$ cat config.mk
export PLATFORM = asap7
export DESIGN_NAME = leve1_trap_seq_flat
export DESIGN_NICKNAME = d
export VERILOG_FILES = /design/src/rtl/leve1_trap_seq_if.sv /design/src/rtl/leve1_trap_seq.sv /design/src/flat_wrapper.sv
export SDC_FILE = /design/constraint.sdc
export NUM_CORES = 1
export LEC_CHECK = 0
export ABC_AREA = 0
export BUFFER_PORTS_ARGS = -buffer_cell BUFx2_ASAP7_75t_R
export CORE_AREA = 1 1 27.8 28
export CORNER = WC
export CTS_BUF_LIST = BUFx4_ASAP7_75t_R
export DETAILED_ROUTE_END_ITERATION = 12
export DIE_AREA = 0 0 28.8 29
export GPL_TIMING_DRIVEN = 0
export PLACE_DENSITY = 0.89
export SLEW_MARGIN = 25
export SYNTH_ARGS = -nofsm -noshare
export SYNTH_HDL_FRONTEND = slang
export SYNTH_SLANG_ARGS = --single-unit
$ cat constraint.sdc
# times in ps, capacitances in fF
create_clock -name CLK -period 1280 [get_ports CLK]
set_input_delay 128 -clock CLK [delete_from_list [all_inputs] [get_ports CLK]]
set_output_delay 128 -clock CLK [all_outputs]
set_load 3 [all_outputs]
$ cat src/rtl/leve1_trap_seq_if.sv
// rtl/leve1_trap_seq_if.sv - request, CSR-state and CSR-write-port bundle for leve1_trap_seq
//
// Purpose: groups every non-clock/reset signal of the trap sequencer.
//   slave  modport : the sequencer (consumes requests and CSR state, drives the CSR write port)
//   master modport : the surrounding pipeline / CSR file model
// Signals:
//   EXC_VALID/EXC_CAUSE/EXC_PC/EXC_TVAL  exception request from retire
//   XRET_VALID/XRET_S                    MRET (XRET_S=0) / SRET (XRET_S=1) request
//   PIPE_WCMD/PIPE_WA/PIPE_WD            pipeline CSR write
//   MSTATUS/MEDELEG/MTVEC/STVEC/MEPC/SEPC current CSR values
//   CSR_WCMD/CSR_WA/CSR_WD               arbitrated CSR write port
//   BUSY, REDIRECT_VALID/REDIRECT_PC, MODE
interface leve1_trap_seq_if #(
  parameter int XLEN = 64
);
  logic            EXC_VALID;
  logic [XLEN-1:0] EXC_CAUSE;
  logic [XLEN-1:0] EXC_PC;
  logic [XLEN-1:0] EXC_TVAL;
  logic            XRET_VALID;
  logic            XRET_S;
  logic [1:0]      PIPE_WCMD;
  logic [11:0]     PIPE_WA;
  logic [XLEN-1:0] PIPE_WD;
  logic [XLEN-1:0] MSTATUS;
  logic [XLEN-1:0] MEDELEG;
  logic [XLEN-1:0] MTVEC;
  logic [XLEN-1:0] STVEC;
  logic [XLEN-1:0] MEPC;
  logic [XLEN-1:0] SEPC;
  logic [1:0]      CSR_WCMD;
  logic [11:0]     CSR_WA;
  logic [XLEN-1:0] CSR_WD;
  logic            BUSY;
  logic            REDIRECT_VALID;
  logic [XLEN-1:0] REDIRECT_PC;
  logic [1:0]      MODE;

  modport slave (
    input  EXC_VALID, EXC_CAUSE, EXC_PC, EXC_TVAL, XRET_VALID, XRET_S,
           PIPE_WCMD, PIPE_WA, PIPE_WD,
           MSTATUS, MEDELEG, MTVEC, STVEC, MEPC, SEPC,
    output CSR_WCMD, CSR_WA, CSR_WD, BUSY, REDIRECT_VALID, REDIRECT_PC, MODE
  );

  modport master (
    output EXC_VALID, EXC_CAUSE, EXC_PC, EXC_TVAL, XRET_VALID, XRET_S,
           PIPE_WCMD, PIPE_WA, PIPE_WD,
           MSTATUS, MEDELEG, MTVEC, STVEC, MEPC, SEPC,
    input  CSR_WCMD, CSR_WA, CSR_WD, BUSY, REDIRECT_VALID, REDIRECT_PC, MODE
  );
endinterface

$ cat src/rtl/leve1_trap_seq.sv
// rtl/leve1_trap_seq.sv - trap entry / xRET sequencer in front of the CSR write port
//
// Purpose: on an exception writes xEPC, xCAUSE, xTVAL, mstatus then redirects to
//   the trap vector; on MRET/SRET writes mstatus then redirects to xEPC. Outside a
//   sequence, pipeline CSR writes pass through with one cycle of latency.
// Ports:
//   CLK   clock
//   RSTn  asynchronous active-low reset
//   bus   leve1_trap_seq_if.slave (requests, CSR state, CSR write port, redirect, MODE)
// All outputs are registered.
`ifndef CSR_NONE
`define CSR_NONE 2'b00
`endif
`ifndef CSR_W
`define CSR_W 2'b01
`endif

module leve1_trap_seq #(
  parameter int         XLEN     = 64,
  parameter logic [1:0] RST_MODE = 2'b11
) (
  input  logic              CLK,
  input  logic              RSTn,
  leve1_trap_seq_if.slave   bus
);

  typedef enum logic [2:0] {
    IDLE, W_EPC, W_CAUSE, W_TVAL, W_STATUS, REDIR
  } state_t;

  typedef enum logic [1:0] {
    K_EXC, K_MRET, K_SRET
  } kind_t;

  state_t          state;
  kind_t           kind;
  logic            to_s;           // exception is delegated to S-mode
  logic [XLEN-1:0] snap_cause;
  logic [XLEN-1:0] snap_pc;
  logic [XLEN-1:0] snap_tval;
  logic [XLEN-1:0] snap_mstatus;
  logic [XLEN-1:0] snap_mtvec;
  logic [XLEN-1:0] snap_stvec;
  logic [XLEN-1:0] snap_mepc;
  logic [XLEN-1:0] snap_sepc;

  logic [1:0]      csr_wcmd_q;
  logic [11:0]     csr_wa_q;
  logic [XLEN-1:0] csr_wd_q;
  logic            busy_q;
  logic            redirect_valid_q;
  logic [XLEN-1:0] redirect_pc_q;
  logic [1:0]      mode_q;

  // Delegation only applies when the trap is taken from below M-mode.
  logic deleg_now;
  assign deleg_now = (mode_q != 2'b11) && bus.MEDELEG[bus.EXC_CAUSE[5:0]];

  function automatic logic [XLEN-1:0] trap_status(input logic [XLEN-1:0] st,
                                                  input logic            s_tgt,
                                                  input logic [1:0]      cur_mode);
    logic [XLEN-1:0] r;
    r = st;
    if (s_tgt) begin
      r[5] = st[1];
      r[1] = 1'b0;
      r[8] = cur_mode[0];
    end else begin
      r[7]     = st[3];
      r[3]     = 1'b0;
      r[12:11] = cur_mode;
    end
    return r;
  endfunction

  function automatic logic [XLEN-1:0] ret_status(input logic [XLEN-1:0] st,
                                                 input logic            is_s);
    logic [XLEN-1:0] r;
    r = st;
    if (is_s) begin
      r[1]  = st[5];
      r[5]  = 1'b1;
      r[8]  = 1'b0;
      r[17] = 1'b0;
    end else begin
      r[3]     = st[7];
      r[7]     = 1'b1;
      r[12:11] = 2'b00;
      // Returning to M keeps MPRV; any lower mode clears it.
      if (st[12:11] != 2'b11) r[17] = 1'b0;
    end
    return r;
  endfunction

  always_ff @(posedge CLK or negedge RSTn) begin
    if (!RSTn) begin
      state            <= IDLE;
      kind             <= K_EXC;
      to_s             <= 1'b0;
      snap_cause       <= '0;
      snap_pc          <= '0;
      snap_tval        <= '0;
      snap_mstatus     <= '0;
      snap_mtvec       <= '0;
      snap_stvec       <= '0;
      snap_mepc        <= '0;
      snap_sepc        <= '0;
      csr_wcmd_q       <= `CSR_NONE;
      csr_wa_q         <= '0;
      csr_wd_q         <= '0;
      busy_q           <= 1'b0;
      redirect_valid_q <= 1'b0;
      redirect_pc_q    <= '0;
      mode_q           <= RST_MODE;
    end else begin
      case (state)
        IDLE: begin
          if (bus.EXC_VALID || bus.XRET_VALID) begin
            snap_cause   <= bus.EXC_CAUSE;
            snap_pc      <= bus.EXC_PC;
            snap_tval    <= bus.EXC_TVAL;
            snap_mstatus <= bus.MSTATUS;
            snap_mtvec   <= bus.MTVEC;
            snap_stvec   <= bus.STVEC;
            snap_mepc    <= bus.MEPC;
            snap_sepc    <= bus.SEPC;
            busy_q       <= 1'b1;
            csr_wcmd_q   <= `CSR_W;
          end
          if (bus.EXC_VALID) begin
            // The first write is issued straight from the live inputs, which
            // are the same values the snapshot captures this cycle.
            state    <= W_EPC;
            kind     <= K_EXC;
            to_s     <= deleg_now;
            csr_wa_q <= deleg_now ? 12'h141 : 12'h341;
            csr_wd_q <= {bus.EXC_PC[XLEN-1:1], 1'b0};
          end else if (bus.XRET_VALID) begin
            state    <= W_STATUS;
            kind     <= bus.XRET_S ? K_SRET : K_MRET;
            to_s     <= 1'b0;
            csr_wa_q <= 12'h300;
            csr_wd_q <= ret_status(bus.MSTATUS, bus.XRET_S);
          end else begin
            csr_wcmd_q <= bus.PIPE_WCMD;
            csr_wa_q   <= bus.PIPE_WA;
            csr_wd_q   <= bus.PIPE_WD;
          end
        end
        W_EPC: begin
          state    <= W_CAUSE;
          csr_wa_q <= to_s ? 12'h142 : 12'h342;
          csr_wd_q <= snap_cause;
        end
        W_CAUSE: begin
          state    <= W_TVAL;
          csr_wa_q <= to_s ? 12'h143 : 12'h343;
          csr_wd_q <= snap_tval;
        end
        W_TVAL: begin
          state    <= W_STATUS;
          csr_wa_q <= 12'h300;
          csr_wd_q <= trap_status(snap_mstatus, to_s, mode_q);
        end
        W_STATUS: begin
          state            <= REDIR;
          csr_wcmd_q       <= `CSR_NONE;
          redirect_valid_q <= 1'b1;
          case (kind)
            K_MRET: begin
              mode_q        <= snap_mstatus[12:11];
              redirect_pc_q <= snap_mepc;
            end
            K_SRET: begin
              mode_q        <= {1'b0, snap_mstatus[8]};
              redirect_pc_q <= snap_sepc;
            end
            default: begin
              mode_q        <= to_s ? 2'b01 : 2'b11;
              redirect_pc_q <= (to_s ? snap_stvec : snap_mtvec) & ~{{(XLEN-2){1'b0}}, 2'b11};
            end
          endcase
        end
        REDIR: begin
          state            <= IDLE;
          redirect_valid_q <= 1'b0;
          busy_q           <= 1'b0;
        end
        default: state <= IDLE;
      endcase
    end
  end

  assign bus.CSR_WCMD       = csr_wcmd_q;
  assign bus.CSR_WA         = csr_wa_q;
  assign bus.CSR_WD         = csr_wd_q;
  assign bus.BUSY           = busy_q;
  assign bus.REDIRECT_VALID = redirect_valid_q;
  assign bus.REDIRECT_PC    = redirect_pc_q;
  assign bus.MODE           = mode_q;

endmodule

$ cat src/flat_wrapper.sv
// flat-port wrapper written by rule: the top's interface ports become plain ports
module leve1_trap_seq_flat 
#(
  parameter int         XLEN     = 64,
  parameter logic [1:0] RST_MODE = 2'b11
)
  (CLK, RSTn, bus_EXC_VALID, bus_EXC_CAUSE, bus_EXC_PC, bus_EXC_TVAL, bus_XRET_VALID, bus_XRET_S, bus_PIPE_WCMD, bus_PIPE_WA, bus_PIPE_WD, bus_MSTATUS, bus_MEDELEG, bus_MTVEC, bus_STVEC, bus_MEPC, bus_SEPC, bus_CSR_WCMD, bus_CSR_WA, bus_CSR_WD, bus_BUSY, bus_REDIRECT_VALID, bus_REDIRECT_PC, bus_MODE);
  leve1_trap_seq_if #(.XLEN(XLEN)) bus_i ();
  input  logic CLK;
  input  logic RSTn;
  input wire logic [$bits(bus_i.EXC_VALID)-1:0] bus_EXC_VALID;
  input wire logic [$bits(bus_i.EXC_CAUSE)-1:0] bus_EXC_CAUSE;
  input wire logic [$bits(bus_i.EXC_PC)-1:0] bus_EXC_PC;
  input wire logic [$bits(bus_i.EXC_TVAL)-1:0] bus_EXC_TVAL;
  input wire logic [$bits(bus_i.XRET_VALID)-1:0] bus_XRET_VALID;
  input wire logic [$bits(bus_i.XRET_S)-1:0] bus_XRET_S;
  input wire logic [$bits(bus_i.PIPE_WCMD)-1:0] bus_PIPE_WCMD;
  input wire logic [$bits(bus_i.PIPE_WA)-1:0] bus_PIPE_WA;
  input wire logic [$bits(bus_i.PIPE_WD)-1:0] bus_PIPE_WD;
  input wire logic [$bits(bus_i.MSTATUS)-1:0] bus_MSTATUS;
  input wire logic [$bits(bus_i.MEDELEG)-1:0] bus_MEDELEG;
  input wire logic [$bits(bus_i.MTVEC)-1:0] bus_MTVEC;
  input wire logic [$bits(bus_i.STVEC)-1:0] bus_STVEC;
  input wire logic [$bits(bus_i.MEPC)-1:0] bus_MEPC;
  input wire logic [$bits(bus_i.SEPC)-1:0] bus_SEPC;
  output wire logic [$bits(bus_i.CSR_WCMD)-1:0] bus_CSR_WCMD;
  output wire logic [$bits(bus_i.CSR_WA)-1:0] bus_CSR_WA;
  output wire logic [$bits(bus_i.CSR_WD)-1:0] bus_CSR_WD;
  output wire logic [$bits(bus_i.BUSY)-1:0] bus_BUSY;
  output wire logic [$bits(bus_i.REDIRECT_VALID)-1:0] bus_REDIRECT_VALID;
  output wire logic [$bits(bus_i.REDIRECT_PC)-1:0] bus_REDIRECT_PC;
  output wire logic [$bits(bus_i.MODE)-1:0] bus_MODE;
  assign bus_i.EXC_VALID = bus_EXC_VALID;
  assign bus_i.EXC_CAUSE = bus_EXC_CAUSE;
  assign bus_i.EXC_PC = bus_EXC_PC;
  assign bus_i.EXC_TVAL = bus_EXC_TVAL;
  assign bus_i.XRET_VALID = bus_XRET_VALID;
  assign bus_i.XRET_S = bus_XRET_S;
  assign bus_i.PIPE_WCMD = bus_PIPE_WCMD;
  assign bus_i.PIPE_WA = bus_PIPE_WA;
  assign bus_i.PIPE_WD = bus_PIPE_WD;
  assign bus_i.MSTATUS = bus_MSTATUS;
  assign bus_i.MEDELEG = bus_MEDELEG;
  assign bus_i.MTVEC = bus_MTVEC;
  assign bus_i.STVEC = bus_STVEC;
  assign bus_i.MEPC = bus_MEPC;
  assign bus_i.SEPC = bus_SEPC;
  assign bus_CSR_WCMD = bus_i.CSR_WCMD;
  assign bus_CSR_WA = bus_i.CSR_WA;
  assign bus_CSR_WD = bus_i.CSR_WD;
  assign bus_BUSY = bus_i.BUSY;
  assign bus_REDIRECT_VALID = bus_i.REDIRECT_VALID;
  assign bus_REDIRECT_PC = bus_i.REDIRECT_PC;
  assign bus_MODE = bus_i.MODE;
  leve1_trap_seq #(.XLEN(XLEN), .RST_MODE(RST_MODE)) u_core (.CLK(CLK), .RSTn(RSTn), .bus(bus_i));
endmodule
==> results of run 1 <==
-- area by class of cell --
class                           count  share of cell area [%]
Tie cell                          596                    4.49
Clock inverter                     33                   0.337
Tap cell                          248                    1.25
Timing Repair Buffer             1254                    16.5
Inverter                          203                    1.54
Sequential cell                   596                    38.9
Buffer                            243                    3.27
Clock buffer                      142                    2.50
Multi-Input combinational cell   1882                    31.2
-- registers in the layout, indices dropped and copies added (netlist names) --
signal,count
u_core.bus.CSR_WD,64
u_core.snap_sepc,64
u_core.bus.MODE,2
u_core.to_s,1
u_core.kind,2
u_core.snap_mtvec,62
u_core.state,3
u_core.bus.REDIRECT_VALID,1
u_core.bus.CSR_WCMD,2
u_core.snap_tval,64
u_core.bus.CSR_WA,12
u_core.snap_stvec,62
u_core.snap_mstatus,64
u_core.snap_cause,64
u_core.bus.REDIRECT_PC,64
u_core.bus.BUSY,1
u_core.snap_mepc,64
-- routing by layer --
metal	vias up	share of wire [%]	wire length, um
M1	13300	-	-
M2	20900	24	3810
M3	5702	47	7480
M4	926	21	3340
M5	20	7.2	1130
M6	6	0.095	15
M7	-	0.11	17
-- stage by stage --
stage	cell area, um^2	worst slack [ps]
after floorplan	461	798
after global placement	526	-1231
after detailed placement	531	679
after CTS	580	726
after global routing	580	708
final	580	711
-- worst max path at each step --
| stage | startpoint | end | slack [ps] | cells after the start |
|---|---|---|---|---|
| 6_report | u_core.to_s | u_core.bus.REDIRECT_PC[30] | 711 | 6 |
| 5_1_grt | u_core.to_s | u_core.bus.REDIRECT_PC[23] | 708 | 6 |
| 4_1_cts | u_core.to_s | u_core.bus.REDIRECT_PC[30] | 726 | 6 |
| 3_5_place_dp | bus_EXC_VALID | u_core.snap_mtvec[40] | 679 | 8 |
| 3_3_place_gp | RSTn | u_core.bus.MODE[1] | -1231 | 1 |
| 2_1_floorplan | bus_EXC_VALID | u_core.snap_mtvec[47] | 798 | 7 |
-- kinds of logic after synthesis --
| group | after synthesis | synth area share [%] |
|---|---|---|
| buffers and inverters | 446 | 6.42 |
| other | 1 | 0.0101 |
| AOI/OAI and AO/OA | 1061 | 25.1 |
| and+or+nand+nor | 821 | 16.6 |
| DFF | 596 | 52.0 |
-- placed cells by master, fill, tap and decap left out --
master	Yosys	routed
AO33x2	4	4
BUFx16f	0	3
OR4x1	5	5
BUFx3	46	46
TIEHIx1	1	596
AO22x1	1	1
BUFx24	0	9
OAI22x1	60	60
AO221x1	7	7
BUFx8	0	1
DFFASRHQNx1	596	596
OA33x2	2	2
AND3x1	3	3
OR2x2	15	15
BUFx12f	3	3
NAND2x1	62	62
INVx2	1	32
OAI21x1	6	6
OR3x1	77	77
BUFx6f	0	1
OA222x2	3	3
BUFx2	194	1434
INVx3	0	2
NOR2x1	472	472
AO21x1	705	705
INVx5	1	1
OR5x1	1	1
OA211x2	115	115
OA22x2	37	37
BUFx4	0	142
AND4x1	3	3
AOI21x1	43	43
AO32x1	11	11
OA21x2	21	21
INVx1	201	201
AND2x2	183	183
AO222x2	46	46
-- worst max-delay path: cells and delay by family (launching register included) --
kind / cells / cell delay [ps]
AO/OA/AOI/OAI: 3 / 121
flip-flops: 1 / 148
buffers and inverters: 3 / 251
-- timing repair --
| action | 4_1_cts | 5_1_grt |
|---|---|---|
| hold buffers | 442 | 3 |
| endpoints found under the hold margin | 480 | 3 |
| setup buffers | 0 | 0 |
-- report_power, final --
group	switching (W)	internal [W]	total [W]
clock	0.000166	0.000159	0.000325
sequential	0.000156	0.000747	0.000904
combinational	0.000680	0.000606	0.00129
==> impl_results.md, run 1 <==
- Root buf cell: BUFx4
- CTS max path bufs: 3
- Hold Fails Final Rpt: 0
- Die H: 29 um
- Cell Chain, Critical Path: INVx1, BUFx2, BUFx2, AO21x1, OA211x2, AOI21x1
- Max cap viols: 0
- Initial Utilization: 60.9%
- Status: finished clean
- Area leader, netlist: DFFASRHQNx1
- Ys Warns: 1
- M2 usage: between 40 and 50%
- Worst slew pin tran: 200 ps
- Core Region: 714 um^2
- Crit path largest cell delay: ~150 ps
- Sum Neg Setup Slack: 0 ps
- Num ports: a little over 800
- Final Util: between 80 and 90%
- Top FF cell, synth: DFFASRHQNx1
- Post-synth top area share: 52.0%
- Most numerous cell on the critical path: BUFx2
- Final Net Count: 5537
- RSZ-0062 raised after global routing: no
- Gpl congestion: 0.643
- Reg-to-reg endpoint: u_core.bus.REDIRECT_PC[30]
- Non-Filler Instances: 5197
- Total clock sinks: between 500 and 600
- Register area share after synthesis: 52.0%
- Total GRT Usage: 22.0%
- Synth-to-Final Area Change: 33.4%
- Count of cell types in the netlist: 31
- Critical Path Source Type: flip-flop
- Share of cells above drive strength 1: 42.4%
- Reg-to-Reg Start: u_core.to_s
- Max-slew violation count: 0
- Leakage: 5430 nW
- Remaining DRCs: 0
- CP Max Fanout: 10
- Slew HR: 37.5%
- Worst VDD drop: 2.22 mV
- Most common cell in the netlist: AO21x1
- Total gr overflow: 0
- Die X: 28.8 um
- CTS buffer count: about 100
- Pin count of the biggest net entering global routing: 59
- FFs w/ async S/R, synth: between 90% and 100%
- Mapped Avg Cell Area: 0.149 um^2
- H-tree Lvls: 3
- WHS: 10.2 ps
- Vias in the first global route: between 30000 and 40000
- Setup violators final: 0
- GRT M4 Usage: 11.0%
- Routed length per instance: 3.04 um
- Worst-skew pair later-pin latency: 171 ps
- Fmax achieved: 1760 MHz
- Post-Syn Area: 435 um^2
- CTS tree: built
- Initial DRC count: 997
- FF+latch area: 226 um^2
- First-pass GRT wire length: 22400 um
- Via count: 40800
- Via density per instance: ~7.9
- Synth Register Bits: 596
- Critical path class: flip-flop to flip-flop
- DR pass1 iterations: 7
- Gr busiest metal: M2
- M3 GRT Util: 44.5%
- Critical path arrival: 697 ps
- Total wire length: 15800 um
- Fillcell total: 2879
- Critical Path RT: 1408 ps
- Most frequent cells after synthesis: AO21x1, DFFASRHQNx1, NOR2x1, INVx1, BUFx2
- Clock-pin transition on the worst setup and hold timing paths: 32 ps
- Input/output buffers: between 700 and 800
- Hold Crit Class: input port to async pin
- Pwr dens: roughly 4300 nW/um^2
- Antenna cells: 0
- Post-DRT Antenna Nets: 0
- CP Capture Type: flip-flop
- Cells after DPL: 4577
- Footprint of the multi-input gates: between 150 and 200 um^2
- Cell Rows: 99
- Die Area: 835 um^2
- Reg2reg setup slack: 711 ps
- CP max-delay cell: DFFASRHQNx1
- Skew final: 18.7 ps
- Period utilization: between 40% and 50%
- Post-synthesis cell count: 2925
- Minimum clock period: 569 ps
- HPWL after detailed placement: 11300 um
- Total Power: 0.00252 W
- Ranking of synthesized cells by area: DFFASRHQNx1, AO21x1, NOR2x1
- R2R depth: 6
(Power assumes the default switching activity.)
==> run 2, diff against run 1 <==
--- a/config.mk
+++ b/config.mk
@@ -7,13 +7,13 @@
 export LEC_CHECK = 0
 export ABC_AREA = 0
 export BUFFER_PORTS_ARGS = -buffer_cell BUFx2_ASAP7_75t_R
-export CORE_AREA = 1 1 27.8 28
+export CORE_AREA = 1 1 29 29.2
 export CORNER = WC
 export CTS_BUF_LIST = BUFx4_ASAP7_75t_R
 export DETAILED_ROUTE_END_ITERATION = 12
-export DIE_AREA = 0 0 28.8 29
+export DIE_AREA = 0 0 30 30.2
 export GPL_TIMING_DRIVEN = 0
-export PLACE_DENSITY = 0.89
+export PLACE_DENSITY = 0.83
 export SLEW_MARGIN = 25
 export SYNTH_ARGS = -nofsm -noshare
 export SYNTH_HDL_FRONTEND = slang
==> constraint.sdc (replaced) <==
# times in ps, capacitances in fF
create_clock -name CLK -period 540 [get_ports CLK]
set_input_delay 54 -clock CLK [delete_from_list [all_inputs] [get_ports CLK]]
set_output_delay 54 -clock CLK [all_outputs]
set_load 3 [all_outputs]
==> run 2 against run 1 <==
Against the previous run:
- the flow now finishes with violations (setup timing)
- register-to-register slack worse by 730 ps
- critical endpoint is now u_core.snap_tval[21]
- clock-buffer cell count is 2 higher
- clock skew is 2.7 ps lower
- non-clock buffer count is 1573 higher
- first-iteration DRC count is 100% higher
- worst setup slack worse by 730 ps
- highest routed layer unchanged
- utilization is 7.2 points higher
==> impl_results.md, run 2 (synthesis results as in run 1) <==
- Total gr overflow: 0
- Via count: 56000
- Area after DPL: ~530 um^2
- Core Region: between 700 and 800 um^2
- Critical Path Source Type: flip-flop
- Root buf cell: BUFx4
- Final Net Count: 7110
- Pin count of the biggest net entering global routing: 59
- Hold path startpoint: bus_PIPE_WD[46]
- Hold Crit Class: input port to flip-flop
- Total wire length: around 24000 um
- Commonest cells after routing, fill and taps aside: BUFx2, AO21x1, DFFASRHQNx1, TIEHIx1, NOR2x1
- Slew HR: 34.0%
- CTS tree: built
- Share of cells above drive strength 1: 56.2%
- Switching share of power: 42.5%
- CP Max Fanout: 10
- Worst VDD drop: 4.32 mV
- Clock-pin transition on the worst setup and hold timing paths: 33 ps
- Psw: 0.00286 W
- Post-DRT Antenna Nets: 0
- Pwr dens: ~9700 nW/um^2
- Worst slew pin tran: 211 ps
- Reg-to-reg endpoint: u_core.snap_tval[21]
- DR pass1 iterations: 8
- Critical Path RT: 709 ps
- Final setup margin: -21.7 ps
- H-tree Lvls: 3
- Crit path launch: u_core.state[1]
- Combinational cell fraction of total power: between 50% and 60%
- Max cap viols: 0
- Total clock sinks: between 500 and 600
- Input/output buffers: around 800
- Setup violators final: 120
- Die X: 30 um
- CTS buffer count: 102
- Initial Utilization: between 50% and 60%
- Fmax achieved: 1780 MHz
- HPWL after detailed placement: 11300 um
- Fillcell total: 1914
- Final instance area: around 690 um^2
- Minimum clock period: ~560 ps
- Status: complete, but fails checks
- Via density per instance: 8.28
- Initial DRC count: 2015
- Worst hold path endpoint: u_core.bus.CSR_WD[46]
- RSZ-0062 raised after global routing: yes
- Vias in the first global route: 39600
- Total GRT Usage: 21.2%
- Cell Rows: between 100 and 150
- Leakage: 6960 nW
- Reg-to-Reg Start: u_core.state[1]
- R2R depth: 9
- Worst-skew pair later-pin latency: 178 ps
- Antenna cells: 0
- Clock power frac: 12.1%
- Die H: 30.2 um
- Reg2reg setup slack: -22 ps
- Skew final: around 16 ps
- Period utilization: 104%
- CTS max path bufs: 3
- Int Power: 0.00385 W
- Synth-to-Final Area Change: 59.7%
- Gpl congestion: 0.640
- Commonest non-fill, non-tap cell in the layout: BUFx2
- Failing checks: setup timing
- CP Capture Type: flip-flop
- Post-CTS Setup Bufs: 0
- Sequential power share: ~33%
- Hold Path Depth: 5
- Die Area: 906 um^2
- Critical path class: flip-flop to flip-flop
- Critical path arrival: 731 ps
- First-pass GRT wire length: 23400 um
- Hold Fails Final Rpt: 0
- Num ports: 805
- Routed length per instance: 3.52 um
- Max-slew violation count: 0
- WHS: about 8.3 ps
- Remaining DRCs: 0
## run 2: cell count changes in the layout (fill, tap and decap cells not counted)
cell	before	now
BUFx2	1434	3002
INVx2	32	9
BUFx4f	0	4
BUFx3	46	48
BUFx4	142	144
INVx3	2	4
BUFx16f	3	2
BUFx24	9	10
BUFx6f	1	0
INVx1	201	200
INVx5	1	2
## run 2: layout make-up
type,count,area [um^2],share of cell area [%]
timing repair buffer,2827,210,30.3
clock buffer,144,14.7,2.12
sequential,596,226,32.5
multi-input combinational,1882,181,26.1
inverter,203,8.97,1.29
buffer,243,19.2,2.76
tie,596,26.1,3.75
tap,261,7.61,1.10
clock inverter,12,0.802,0.115
## run 2: how the worst max path moves through the flow
| stage | to | slack (ps) | cells past startpoint |
|---|---|---|---|
| 6_report | u_core.snap_tval[21] | -22 | 9 |
| 5_1_grt | u_core.snap_tval[21] | -27 | 9 |
| 4_1_cts | u_core.snap_stvec[10] | 6 | 8 |
| 3_5_place_dp | u_core.bus.REDIRECT_PC[29] | -4 | 6 |
| 3_3_place_gp | u_core.bus.MODE[0] | -1872 | 1 |
| 2_1_floorplan | u_core.snap_mtvec[47] | 100 | 7 |
## run 2: per-stage QoR
stage	setup TNS, ps	util [%]	setup slack [ps]	std cells	total power (W)
5_1_grt	-1877	88.4	-26.6	6764	0.00672
6_report	-520	88.4	-21.7	6764	0.00672
3_3_place_gp	-829794	67.0	-1872	4578	0.00502
3_5_place_dp	-13.5	67.7	-4.35	4590	0.00504
4_1_cts	0	78.5	6.04	5698	0.00597
2_1_floorplan	0	-	100	3520	0.00437
## run 2: metal layers
metal,GRT usage [%],vias up,routed length [um],share of wire (%)
M1,-,16400,-,-
M7,0.136,-,74,0.31
M6,0.0208,28,76,0.32
M3,44.1,10400,11400,48
M4,10.2,2582,4890,21
M5,7.65,128,2890,12
M2,42.6,26400,4490,19
## run 2: critical path: stages, from the launching register on
cell and delay, ps:
DFFASRHQNx1 81, BUFx2 50, AND2x2 55, AND3x1 62, BUFx3 60, BUFx3 61
BUFx3 66, NOR2x1 39, AO21x1 49, BUFx2 35
## run 2: timing repair
action	CTS	global route
pin swaps	0	0
hold buffers	952	1066
resized for setup	3	8
setup endpoints to repair	22	165
endpoints found under the hold margin	784	524
## run 2: power by group through the flow
| stage | Sequential [W] | Combinational, W | Clock, W |
|---|---|---|---|
| 3_5_place_dp | 0.00213 | 0.00290 | 0 |
| 3_3_place_gp | 0.00215 | 0.00286 | 0 |
| 2_1_floorplan | 0.00208 | 0.00229 | 0 |
| 5_1_grt | 0.00221 | 0.00369 | 0.000813 |
| 6_report | 0.00221 | 0.00369 | 0.000811 |
| 4_1_cts | 0.00212 | 0.00312 | 0.000732 |
==> run 3, diff against run 2 <==
--- a/config.mk
+++ b/config.mk
@@ -10,10 +10,12 @@
 export CORE_AREA = 1 1 29 29.2
 export CORNER = WC
 export CTS_BUF_LIST = BUFx4_ASAP7_75t_R
+export CTS_CLUSTER_SIZE = 25
 export DETAILED_ROUTE_END_ITERATION = 12
 export DIE_AREA = 0 0 30 30.2
 export GPL_TIMING_DRIVEN = 0
 export PLACE_DENSITY = 0.83
+export RECOVER_POWER = 100
 export SLEW_MARGIN = 25
 export SYNTH_ARGS = -nofsm -noshare
 export SYNTH_HDL_FRONTEND = slang
==> run 3 against run 2 <==
Against the previous run:
- the run ends with slew limit, setup timing unresolved
- register-to-register slack better by 6 ps
- final area is 0.25% lower
- routed wire length is 0.85% lower
- combinational power hardly changed
- maximum frequency is 0.99% higher
==> impl_results.md, run 3 (synthesis results as in run 1) <==
- Status: complete, but fails checks
- Failing checks: slew limit, setup timing
- HPWL after detailed placement: 11300 um
- Clock power frac: 12.0%
- Pwr dens: 9660 nW/um^2
- FF+latch area: roughly 230 um^2
- Worst slew pin tran: 413 ps
- Critical path class: flip-flop to flip-flop
- Core Region: approximately 800 um^2
- Footprint of the multi-input gates: 181 um^2
- CTS tree: built
- Post-CTS Setup Bufs: 0
- Minimum clock period: 556 ps
- Die H: ~30 um
- Cells after DPL: around 4600
- CTS buffer count: 102
- Reg-to-Reg Start: u_core.state[1]
- Critical Path Source Type: flip-flop
- First-pass GRT wire length: roughly 23000 um
- Commonest cells after routing, fill and taps aside: BUFx2, AO21x1, DFFASRHQNx1, TIEHIx1, NOR2x1
- Switching share of power: 42.4%
- RSZ-0062 raised after global routing: yes
- Cell Rows: 104
- Int Power: 0.00385 W
- Critical Path RT: 709 ps
- Total GRT Usage: 21.3%
- Total clock sinks: around 600
- Input/output buffers: roughly 800
- Reg-to-reg endpoint: u_core.snap_tval[18]
- Synth-to-Final Area Change: 59.3%
- Routed length per instance: 3.49 um
- Num ports: 805
- Max-slew violation count: 157
- Fmax achieved: about 1800 MHz
- Clock-pin transition on the worst setup and hold timing paths: around 29 ps
- Worst VDD drop: about 3.9 mV
- Total gr overflow: 0
- Initial DRC count: 1917
- Combinational cell fraction of total power: ~55%
- Sequential power share: 33.0%
- Crit path launch: u_core.state[1]
- Antenna cells: 0
- Reg2reg setup slack: -16 ps
- Psw: 0.00284 W
- Final Util: 88.2%
- R2R depth: 9
- Worst-skew pair later-pin latency: 181 ps
- Share of cells above drive strength 1: 56.2%
- Total wire length: 23600 um
- Fillcell total: 1852
- Initial Utilization: about 55%
- Critical path arrival: 725 ps
- Root buf cell: BUFx4
- Via count: 55900
- Via density per instance: approximately 8.3
- CTS max path bufs: 3
- Hold Crit Class: input port to flip-flop
- Setup violators final: 131
- Remaining DRCs: 0
- Critical Path End: u_core.snap_tval[18]
- Post-DRT Antenna Nets: 0
- Vias in the first global route: 39700
- Die Area: 906 um^2
- CP Capture Type: flip-flop
- H-tree Lvls: 3
- Slew HR: -28.9%
- Hold Fails Final Rpt: 0
- Period utilization: 103%
- Die X: 30 um
- Leakage: approximately 6900 nW
- Commonest non-fill, non-tap cell in the layout: BUFx2
- Max cap viols: 0
- WHS: about 5.2 ps
- Gpl congestion: 0.640
- Pin count of the biggest net entering global routing: 59
- DR pass1 iterations: 5
- Final setup margin: -16.2 ps
- CP Max Fanout: 10
- Non-Filler Instances: 6766
- Skew final: approximately 17 ps
- Final Net Count: 7113
-- run 3: cell count changes in the layout (fill, tap and decap cells not counted), sizes merged --
cell and change:
INV +1, BUF +1
-- run 3: how the worst min path moves through the flow --
stage                         start                     to  cells after the start
2_1_floorplan                  RSTn     u_core.bus.MODE[0]                      0
3_3_place_gp   u_core.bus.CSR_WA[0]   u_core.bus.CSR_WA[0]                      1
3_5_place_dp                   RSTn  u_core.snap_stvec[13]                      1
4_1_cts                bus_SEPC[54]   u_core.snap_sepc[54]                      2
5_1_grt            bus_EXC_CAUSE[2]   u_core.snap_cause[2]                      5
6_report           bus_EXC_CAUSE[2]   u_core.snap_cause[2]                      5
-- run 3: final cells by class --
type	count	area share, %
Multi-Input combinational cell	1882	26.1
Clock buffer	142	2.09
Inverter	203	1.29
Tap cell	261	1.10
Buffer	243	2.79
Clock inverter	13	0.124
Tie cell	596	3.76
Timing Repair Buffer	2830	30.1
Sequential cell	596	32.6
-- run 3: critical path: stages, from the launching register on --
cell and delay, ps:
DFFASRHQNx1 81, BUFx2 50, AND2x2 56, AND3x1 61, BUFx3 58, BUFx3 69
BUFx4f 62, NOR2x1 31, AO21x1 43, BUFx2 33
-- run 3: power groups by stage --
stage / Combinational (W) / Clock (W) / Sequential [W]
floorplan: 0.00229 / 0 / 0.00208
global placement: 0.00286 / 0 / 0.00215
detailed placement: 0.00290 / 0 / 0.00213
CTS: 0.00312 / 0.000728 / 0.00212
global route: 0.00368 / 0.000805 / 0.00221
finish: 0.00368 / 0.000802 / 0.00221
-- run 3: metal layers --
metal | GRT usage [%] | up-vias | wire length (um)
M7 | 0.241 | - | 102
M1 | - | 16400 | -
M2 | 42.6 | 26300 | 4440
M3 | 44.2 | 10300 | 11300
M5 | 7.27 | 148 | 2820
M6 | 0.0208 | 44 | 89
M4 | 10.6 | 2678 | 4840
-- run 3: what timing repair did --
item	CTS	global route
hold buffers	951	1070
setup endpoints to repair	21	156
cloned	0	0
hold endpoints to repair	784	526
gates resized for setup	3	15
-- run 3: stage by stage --
stage	instance area, um^2	TNS [ps]	setup WS [ps]	power [W]
2_1_floorplan	461	0	100	0.00437
3_3_place_gp	527	-829794	-1872	0.00502
3_5_place_dp	532	-13.5	-4.35	0.00504
4_1_cts	616	0	6.03	0.00596
5_1_grt	693	-997	-20.6	0.00670
6_report	693	-601	-16.2	0.00670
